--- config.mk ---
export PLATFORM = asap7
export DESIGN_NAME = vending_ctrl
export DESIGN_NICKNAME = d
export VERILOG_FILES = /design/src/rtl/vending_pkg.sv /design/src/rtl/vend_idle_timer.sv /design/src/rtl/vending_ctrl.sv
export SDC_FILE = /design/constraint.sdc
export NUM_CORES = 1
export LEC_CHECK = 0
export BUFFER_PORTS_ARGS = -buffer_cell BUFx2_ASAP7_75t_R
export CAP_MARGIN = 15
export CORE_ASPECT_RATIO = 1.2
export CORE_UTILIZATION = 35
export CORNER = TC
export DETAILED_ROUTE_END_ITERATION = 16
export SLEW_MARGIN = 20
export SYNTH_ARGS = -nofsm -noshare
export SYNTH_HDL_FRONTEND = slang
export SYNTH_SLANG_ARGS = --single-unit
--- constraint.sdc ---
# times in ps, capacitances in fF
create_clock -name i_clk -period 410 [get_ports i_clk]
set_input_delay 41 -clock i_clk [delete_from_list [all_inputs] [get_ports i_clk]]
set_output_delay 41 -clock i_clk [all_outputs]
set_load 3 [all_outputs]
--- src/rtl/vending_pkg.sv ---
// vending_pkg: shared FSM state encoding and coin-select codes for the vending controller
package vending_pkg;
  typedef enum logic [1:0] {S_IDLE, S_COLLECT, S_VEND, S_CHANGE} state_t;
  localparam logic [1:0] COIN_SEL_A   = 2'd0;
  localparam logic [1:0] COIN_SEL_B   = 2'd1;
  localparam logic [1:0] COIN_SEL_C   = 2'd2;
  localparam logic [1:0] COIN_SEL_BAD = 2'd3;
endpackage

--- src/rtl/vend_idle_timer.sv ---
// vend_idle_timer: saturating idle counter, o_expired once i_en has held for TIMEOUT-1 cycles since clear
// Ports: i_clk clock; i_rst_n sync active-low reset; i_clr restart count; i_en count this cycle;
//        o_expired high when the next idle edge is the TIMEOUT-th
module vend_idle_timer #(
  parameter int TIMEOUT = 255
) (
  input  logic i_clk,
  input  logic i_rst_n,
  input  logic i_clr,
  input  logic i_en,
  output logic o_expired
);
  localparam int W = $clog2(TIMEOUT + 1);
  localparam logic [W-1:0] LAST = W'(TIMEOUT - 1);
  logic [W-1:0] r_cnt;
  always_ff @(posedge i_clk) begin
    if (!i_rst_n || i_clr) r_cnt <= '0;
    else if (i_en && r_cnt != LAST) r_cnt <= r_cnt + W'(1);
  end
  assign o_expired = r_cnt == LAST;
endmodule

--- src/rtl/vending_ctrl.sv ---
// vending_ctrl: parametrised coin vending controller with change return, cancel, timeout and coin rejection
// Ports: i_clk clock; i_rst_n sync active-low reset; i_coin_valid/i_coin_sel coin strobe and type;
//        i_cancel refund request; i_change_ready change actuator ready; o_change_valid change coin offered;
//        o_dispense 1-cycle vend pulse; o_coin_reject 1-cycle reject pulse; o_busy in VEND/CHANGE;
//        o_credit current credit
module vending_ctrl #(
  parameter int CREDIT_W = 8,
  parameter int PRICE    = 20,
  parameter int COIN_A   = 5,
  parameter int COIN_B   = 10,
  parameter int COIN_C   = 25,
  parameter int CHG_UNIT = 5,
  parameter int TIMEOUT  = 255
) (
  input  logic                i_clk,
  input  logic                i_rst_n,
  input  logic                i_coin_valid,
  input  logic [1:0]          i_coin_sel,
  input  logic                i_cancel,
  input  logic                i_change_ready,
  output logic                o_change_valid,
  output logic                o_dispense,
  output logic                o_coin_reject,
  output logic                o_busy,
  output logic [CREDIT_W-1:0] o_credit
);
  import vending_pkg::*;
  if (CHG_UNIT < 1 || PRICE < 1 || COIN_A < 1 || COIN_B < 1 || COIN_C < 1 || TIMEOUT < 1 ||
      PRICE % CHG_UNIT != 0 || COIN_A % CHG_UNIT != 0 || COIN_B % CHG_UNIT != 0 ||
      COIN_C % CHG_UNIT != 0 || PRICE >= 2 ** CREDIT_W) begin : g_param_check
    $error("vending_ctrl: illegal parameter set");
  end
  localparam logic [CREDIT_W:0]   PRICE_W = (CREDIT_W + 1)'(PRICE);
  localparam logic [CREDIT_W:0]   VAL_A   = (CREDIT_W + 1)'(COIN_A);
  localparam logic [CREDIT_W:0]   VAL_B   = (CREDIT_W + 1)'(COIN_B);
  localparam logic [CREDIT_W:0]   VAL_C   = (CREDIT_W + 1)'(COIN_C);
  localparam logic [CREDIT_W-1:0] PRICE_C = CREDIT_W'(PRICE);
  localparam logic [CREDIT_W-1:0] CHG_C   = CREDIT_W'(CHG_UNIT);
  state_t              r_state, w_next;
  logic [CREDIT_W-1:0] r_credit, w_credit_nxt;
  logic                r_reject;
  logic [CREDIT_W:0]   w_val, w_sum;
  logic                w_accept, w_expired;
  vend_idle_timer #(.TIMEOUT(TIMEOUT)) u_timer (
    .i_clk     (i_clk),
    .i_rst_n   (i_rst_n),
    .i_clr     (w_accept),
    .i_en      (r_state == S_COLLECT),
    .o_expired (w_expired)
  );
  // Sum is one bit wider than credit so the carry flags overflow; in IDLE credit is 0, so sum is the coin value.
  always_comb begin
    w_val    = i_coin_sel == COIN_SEL_A ? VAL_A : i_coin_sel == COIN_SEL_B ? VAL_B : VAL_C;
    w_sum    = {1'b0, r_credit} + w_val;
    w_accept = i_coin_valid && i_coin_sel != COIN_SEL_BAD && !w_sum[CREDIT_W] &&
               (r_state == S_IDLE || (r_state == S_COLLECT && !i_cancel));
  end
  always_comb begin
    w_next       = r_state;
    w_credit_nxt = r_credit;
    unique case (r_state)
      S_IDLE: begin
        if (w_accept) begin
          w_credit_nxt = w_sum[CREDIT_W-1:0];
          w_next       = w_sum >= PRICE_W ? S_VEND : S_COLLECT;
        end
      end
      S_COLLECT: begin
        if (i_cancel) w_next = S_CHANGE;
        else if (w_accept) begin
          w_credit_nxt = w_sum[CREDIT_W-1:0];
          w_next       = w_sum >= PRICE_W ? S_VEND : S_COLLECT;
        end
        else if (w_expired) w_next = S_CHANGE;
      end
      S_VEND: begin
        w_credit_nxt = r_credit - PRICE_C;
        w_next       = r_credit == PRICE_C ? S_IDLE : S_CHANGE;
      end
      S_CHANGE: begin
        if (i_change_ready) begin
          w_credit_nxt = r_credit - CHG_C;
          w_next       = r_credit == CHG_C ? S_IDLE : S_CHANGE;
        end
      end
    endcase
  end
  always_ff @(posedge i_clk) begin
    if (!i_rst_n) begin
      r_state  <= S_IDLE;
      r_credit <= '0;
      r_reject <= 1'b0;
    end else begin
      r_state  <= w_next;
      r_credit <= w_credit_nxt;
      r_reject <= i_coin_valid && !w_accept;
    end
  end
  assign o_dispense     = r_state == S_VEND;
  assign o_change_valid = r_state == S_CHANGE;
  assign o_busy         = r_state == S_VEND || r_state == S_CHANGE;
  assign o_coin_reject  = r_reject;
  assign o_credit       = r_credit;
endmodule

==> out/results.ini, run 1 <==
[routing]
vias=1970
wl_m4_um=31
drcViolationCount=0
drtPass1Iterations=3
wl_m2_um=220
wl_per_cell_um=1.87
m3_length_um=290
ant_nets=0
via_per_inst=6.63
initialDrtViolationCount=44
wl_um=555

[power]
p_per_area_mw_per_mm2=17500
vdd_drop_max_mv=2.85
power.leakage_nw=23.7

[cells_and_area]
final_cell_mix=AO21x1, BUFx2, NAND2x1, DFFHQNx1, INVx1
area_growth_pct=14.4
num_antenna_cells=0
nets=239
layout-drive-gt1-share=0.394

[clock_network]
root_buffer=BUFx2
htreeDepth=1
clkLatencyLatePin_ps=50
numCtsBuffers=3
cts.sinks=19
postCtsSetupBuffers=0
clockBufferDepth=2
cts_tree=done
path_clk_slew_ps=40

[synthesis]
yosysUniqueCellTypes=36
ys_async_sr_fraction=0
ys_warn_count=1
ys_seq_area_frac=0.224
synth_seq_cells=19
synth_ff_type=DFFHQNx1
syn-num-nets=220
syn_area_um2=24.7
synthCells=213
avgSynthCellArea_um2=0.116

[setup_path]
startpoint_type=flip-flop
path_common_cell=OA211x2
slowest_delay_ps=89
critical_path.endpoint_type=flip-flop
arrival_ps=403
worst-path-buf-inv=0
crit_family=compound AO/OA/AOI/OAI gates
crit_fanout=9
worst-endpoint-required_ps=464
cpMaxStageDelayCell=DFFHQNx1
worstPathCellList=OR2x6 -> OR3x1 -> OA211x2 -> XNOR2x1 -> AO21x1 -> AO211x2 -> OA33x2 -> OA211x2
crit_type=reg -> reg

[sta]
hold_violations=0
fmax_ghz=2.86
slew_headroom=0.738
finalCriticalPeriod_ps=349
worstMarginPinSlew_ps=83.8
setup_viol=0
rsz0062_at_grt=false
finalClockSkew_ps=4.04
slew_viol_final=0
min_period_over_period=0.852
fin_tns_setup_ps=0
setup_slack_ps=60.7

[global_routing]
grt_usage=0.0654
gr-total-overflow=0
first_global_vias=1814
grt_max_degree=16
grt_pass1_wl_um=885

[floorplanning]
ios=19
rows=33
die_w_um=9.67
die_area_um2=108
core_area_um2=67.8
dieHeight_um=11.2
initial_utilization=0.364

[outcome]
outcome=finished clean

[place]
dp_hpwl_um=428
io_buffer_count=18
post-place-ws_ps=65.9
gp_congestion=0.530

[flow_run]
maxCapViolCount=0

[hold_path]
min_path_type=in -> reg

[power by group]
part / leakage [nW] / internal [mW] / switching, mW / total, mW
Clock: 0.921 / 0.0317 / 0.0207 / 0.0524
Combinational: 18.5 / 0.173 / 0.170 / 0.343
Sequential: 4.24 / 0.0811 / 0.0186 / 0.0996
Total: 23.7 / 0.285 / 0.210 / 0.495
[layout make-up]
cell class	instances	area (µm²)
fillers	366	39.6
flip-flops and latches	19	5.54
repair buffers	28	2.17
inverters	18	0.831
clock buffers	4	0.656
multi-input cells	162	17.1
well taps	66	1.92
[metal layers]
metal | part of all wire | track usage
M2 | 0.40 | 0.147
M3 | 0.52 | 0.137
M5 | 0.023 | 0.0170
M6 | 0 | 0
M4 | 0.056 | 0.0141
M7 | 0 | 0
[final timing paths]
| kind | end | depth (start not counted) | slack (ps) | startpoint |
|---|---|---|---|---|
| max | r_state[1] | 8 | 61 | o_credit[0] |
| min | o_coin_reject | 2 | 17 | i_rst_n |
| max reg2reg | r_state[1] | 8 | 61 | o_credit[0] |
| min reg2reg | u_timer.r_cnt[3] | 2 | 64 | u_timer.r_cnt[3] |
[stage by stage]
| stage | power (mW) | cell area [µm²] | std cells | util | hold slack, ps |
|---|---|---|---|---|---|
| final | 0.495 | 28.3 | 297 | 0.417 | 17.2 |
| after global routing | 0.513 | 28.3 | 297 | 0.417 | 16.2 |
| after CTS | 0.494 | 28.2 | 296 | 0.416 | 1.13 |
| after detailed placement | 0.444 | 27.5 | 292 | 0.406 | 63.2 |
| after global placement | 0.446 | 27.5 | 292 | 0.406 | 63.1 |
| after floorplan | 0.397 | 24.7 | 213 | - | 42.9 |
[repair_timing]
action,4_1_cts,5_1_grt
hold buffers,0,1
endpoints found under the hold margin,0,1
gates resized for setup,0,0
[synthesized netlist by cell type, types with 2 or more instances]
| library cell | instances | area share |
|---|---|---|
| OA31x2 | 2 | 0.018 |
| BUFx2 | 10 | 0.029 |
| AND3x1 | 14 | 0.050 |
| OR2x2 | 9 | 0.032 |
| OR4x1 | 7 | 0.029 |
| XNOR2x2 | 9 | 0.058 |
| NAND2x1 | 19 | 0.067 |
| NAND3x1 | 2 | 0.013 |
| AND4x1 | 6 | 0.025 |
| AOI21x1 | 2 | 0.0094 |
| AO21x1 | 22 | 0.078 |
| OA211x2 | 9 | 0.042 |
| AND2x2 | 11 | 0.039 |
| BUFx3 | 2 | 0.0071 |
| OA21x2 | 10 | 0.041 |
| DFFHQNx1 | 19 | 0.22 |
| OAI21x1 | 4 | 0.019 |
| INVx1 | 16 | 0.028 |
| NOR2x1 | 8 | 0.028 |
| XNOR2x1 | 2 | 0.014 |
| BUFx6f | 2 | 0.012 |
| OR3x1 | 14 | 0.050 |
[sequential cells by signal, indices dropped and copies added (netlist names)]
register,count
o_credit,8
r_state,2
o_coin_reject,1
u_timer.r_cnt,8
[kinds of logic after synthesis]
| logic type | share of synthesized area |
|---|---|
| adders and majority gates | 0.00531 |
| xor gates and xnor gates | 0.0791 |
| DFF | 0.224 |
| and+or+nand+nor | 0.344 |
| buffers and inverters | 0.0820 |
| AOI/OAI and AO/OA | 0.265 |
No activity file was read; power rests on OpenSTA's default activity.
==> run 2: changes to the inputs <==
- CORE_MARGIN: not set -> 0.5
==> out/results.ini, run 2 (synthesis gave the netlist of run 1 again) <==
[outcome]
outcome=finished clean

[power]
p_per_area_mw_per_mm2=17400
sw_frac_of_total=0.424
combPwrFrac=0.678
power.leakage_nw=23.2
switching_power_mw=0.206
p_seq_frac=0.216
clkPwrFrac=0.106
p_int_mw=0.281
vdd_drop_max_mv=2.88

[cells_and_area]
area_growth_pct=13.0
fin_area_um2=27.9
nets=235
num_antenna_cells=0
layout-drive-gt1-share=0.383
final_cell_mix=AO21x1, BUFx2, NAND2x1, DFFHQNx1, INVx1
layout_commonest_cell=AO21x1
final_util=0.412

[routing]
via_per_inst=6.57
drcViolationCount=0
vias=1926
initialDrtViolationCount=38
drtPass1Iterations=4
wl_per_cell_um=1.81
wl_um=529
ant_nets=0

[clock_network]
postCtsHoldBufs=0
cts.sinks=19
htreeDepth=1
path_clk_slew_ps=40
clockBufferDepth=2
postCtsSetupBuffers=0
numCtsBuffers=3
root_buffer=BUFx2
cts_tree=done
cts_resized=0
clkLatencyLatePin_ps=49

[setup_path]
worst-endpoint-required_ps=463
critical_path.endpoint_type=flip-flop
crit_fanout=11
crit_type=reg -> reg
arrival_ps=401
startpoint_type=flip-flop
rr_worst_depth=8

[sta]
finalCriticalPeriod_ps=348
holdWs_ps=2.57
worstMarginPinSlew_ps=102
setup_viol=0
slew_viol_final=0
rsz0062_at_grt=false
slew_headroom=0.682
hold_violations=0
setup_slack_ps=61.8
fmax_ghz=2.87
fin_tns_setup_ps=0
finalClockSkew_ps=4.78
min_period_over_period=0.849

[flow_run]
maxCapViolCount=0

[place]
gp_congestion=0.498
dp_hpwl_um=414
io_buffer_count=18
place_area_um2=27.3
post-place-ws_ps=64.6

[floorplanning]
dieHeight_um=10.2
die_w_um=8.67
initial_utilization=0.364
ios=19
rows=33
die_area_um2=88.5
core_area_um2=67.8

[global_routing]
m4_usage=0.0133
use_m3=0.167
gr-total-overflow=0
grt_usage=0.0762
m2_usage=0.168
first_global_vias=1769
top_usage_layer=M2
grt_max_degree=13
grt_pass1_wl_um=839

[hold_path]
hold_depth=2
min_path_type=in -> reg

==> run 2: cell count changes in the layout (fill, tap and decap cells not counted), sizes merged <==
cell,before,now
BUF,32,28
==> run 2: routing by layer <==
metal | vias up | routed length [µm]
M3 | 94 | 278
M7 | - | 0
M2 | 1039 | 210
M4 | 19 | 30
M5 | 0 | 10
M6 | 0 | 0
M1 | 774 | -
==> run 2: worst max-delay path, stage by stage (launching register included) <==
cell and delay, ps:
DFFHQNx1 91, OR2x6 42, OR3x1 29, OA211x2 43
XNOR2x1 23, AO21x1 26, AO211x2 28, OA33x2 36
OA211x2 32
==> run 2: layout make-up <==
type | count | area [µm²]
sequential | 19 | 5.54
inverter | 18 | 0.831
clock buffer | 4 | 0.656
fill | 389 | 39.9
multi-input combinational | 162 | 17.1
tap | 66 | 1.92
timing repair buffer | 24 | 1.84
==> run 2: power by group through the flow <==
stage          Combinational, mW  Clock [mW]  Sequential, mW
3_5_place_dp               0.329           0           0.108
4_1_cts                    0.330      0.0521           0.105
2_1_floorplan              0.304           0          0.0926
5_1_grt                    0.344      0.0539           0.107
3_3_place_gp               0.331           0           0.109
6_report                   0.330      0.0515           0.105
==> run 2: per-stage QoR <==
stage          power [mW]  cells
5_1_grt             0.505    293
2_1_floorplan       0.397    213
3_5_place_dp        0.437    289
6_report            0.487    293
3_3_place_gp        0.439    289
4_1_cts             0.488    293
==> run 2: final timing paths <==
check | start | to | slack (ps)
setup reg to reg | o_credit[1] | r_state[1] | 62
setup / recovery | o_credit[1] | r_state[1] | 62
hold reg to reg | u_timer.r_cnt[3] | u_timer.r_cnt[3] | 65
hold / removal | i_coin_valid | o_coin_reject | 3
==> run 3: changes to the inputs <==
- clock period: 410 -> 306 ps (I/O delays scaled with it)
==> out/results.ini, run 3 (synthesis gave the netlist of run 1 again) <==
[cells_and_area]
final_cell_mix=BUFx3, BUFx2, AO21x1
nets=269
final_util=0.463
layoutNonFillerInstCount=327
num_antenna_cells=0
area_growth_pct=27.1
layout-drive-gt1-share=0.483
layout_commonest_cell=BUFx3

[setup_path]
startpoint_type=flip-flop
path_common_cell=OA211x2
ff2ff_setup_slack_ps=-8
crit_type=reg -> reg
rr_worst_depth=8
rr_startpoint=o_credit[1]
worstPathCellList=OR2x2 -> OR3x1 -> OA211x2 -> MAJx2 -> XNOR2x1 -> NAND2x1 -> OA33x2 -> OA211x2
arrival_ps=353
rr_endpoint=r_state[1]
critical_path.endpoint_type=flip-flop
crit_fanout=3
cpMaxStageDelayCell=DFFHQNx1
slowest_delay_ps=72
worst-endpoint-required_ps=345

[floorplanning]
die_w_um=8.67
initial_utilization=0.364
rows=33
dieHeight_um=10.2
core_area_um2=67.8
ios=19
die_area_um2=88.5

[clock_network]
htreeDepth=1
cts.sinks=19
cts_tree=done
clockBufferDepth=2
path_clk_slew_ps=41
clkLatencyLatePin_ps=49
numCtsBuffers=3
root_buffer=BUFx2

[sta]
setup_slack_ps=-8.12
hold_violations=0
rsz0062_at_grt=true
setup_viol=1
fmax_ghz=3.18
slew_headroom=0.818
min_period_over_period=1.03
slew_viol_final=0
finalClockSkew_ps=4.14
worstMarginPinSlew_ps=58.3
fin_tns_setup_ps=-8.12
finalCriticalPeriod_ps=314
holdWs_ps=8.94

[power]
clkPwrFrac=0.096
p_seq_frac=0.169
combPwrFrac=0.735
vdd_drop_max_mv=3.55
p_per_area_mw_per_mm2=23400
p_int_mw=0.441
power.leakage_nw=28.8
sw_frac_of_total=0.400
switching_power_mw=0.295

[hold_path]
whs_endpoint=o_coin_reject
hold_path_startpoint=i_coin_valid
hold_depth=3
min_path_type=in -> reg

[outcome]
violations=negative setup slack
outcome=complete, but fails checks

[place]
dp_hpwl_um=453
io_buffer_count=18
gp_congestion=0.519
placedCellCount=317
post-place-ws_ps=-3.67

[routing]
initialDrtViolationCount=43
wl_per_cell_um=1.72
wl_um=563
via_per_inst=6.41
drtPass1Iterations=3
vias=2096
ant_nets=0
drcViolationCount=0

[flow_run]
maxCapViolCount=0

[global_routing]
grt_max_degree=19
grt_pass1_wl_um=894
first_global_vias=1882
gr-total-overflow=0
grt_usage=0.0809

-- run 3: cell types whose count changed in the layout (fill, tap and decap cells not counted) --
cell and change:
BUFx3 +26, BUFx6f +7, AO21x1 -2, AO21x2 +2, AND4x1 -1, AND4x2 +1
BUFx2 +1, INVx1 -1, INVx2 +1, NOR2x1 -1, NOR2x2 +1
-- run 3: cell type report --
type / count / area, µm²
flip-flops and latches: 19 / 5.54
multi-input cells: 162 / 17.2
fillers: 352 / 36.4
clock buffers: 4 / 0.656
well taps: 66 / 1.92
repair buffers: 58 / 5.21
inverters: 18 / 0.846
-- run 3: critical path, delay by kind of cell, from the launching register on --
family                   cells  cell delay (ps)
AND/OR/NAND/NOR              3               80
adder cells (fa/ha/maj)      1               31
AO/OA/AOI/OAI                3               95
flip-flops                   1               72
XOR/XNOR                     1               24
-- run 3: per-stage QoR --
stage	cell area [µm²]	power (mW)
2_1_floorplan	24.7	0.531
3_3_place_gp	30.0	0.647
3_5_place_dp	30.0	0.645
4_1_cts	30.7	0.714
5_1_grt	31.4	0.762
6_report	31.4	0.736
-- run 3: how the worst max path moves through the flow --
stage                           start         end  cells past startpoint
final                     o_credit[1]  r_state[1]                      8
after global placement    o_credit[1]  r_state[1]                      8
after CTS                 o_credit[1]  r_state[1]                      8
after global routing      o_credit[1]  r_state[1]                      8
after floorplan           o_credit[1]  r_state[1]                      9
after detailed placement  o_credit[1]  r_state[1]                      8
-- run 3: what timing repair did --
| action | CTS | global route |
|---|---|---|
| pin swaps | 2 | 11 |
| setup buffers | 0 | 5 |
| hold buffers | 1 | 0 |
| resized for setup | 1 | 7 |
| gates cloned | 0 | 0 |
| hold endpoints to repair | 1 | 0 |
| setup endpoints to repair | 2 | 10 |
-- run 3: power groups by stage --
stage / Clock (mW) / Combinational (mW) / Sequential, mW
after global routing: 0.0736 / 0.562 / 0.126
after detailed placement: 0 / 0.517 / 0.128
after floorplan: 0 / 0.407 / 0.124
after global placement: 0 / 0.519 / 0.128
after CTS: 0.0711 / 0.519 / 0.124
final: 0.0704 / 0.541 / 0.125
-- run 3: layer usage --
metal	wire (µm)	vias to the layer above	global-route usage
M1	-	842	-
M2	222	1140	0.182
M3	297	101	0.176
M4	34	13	0.0115
M5	10	0	0.0178
M6	0	0	0
M7	0	-	0
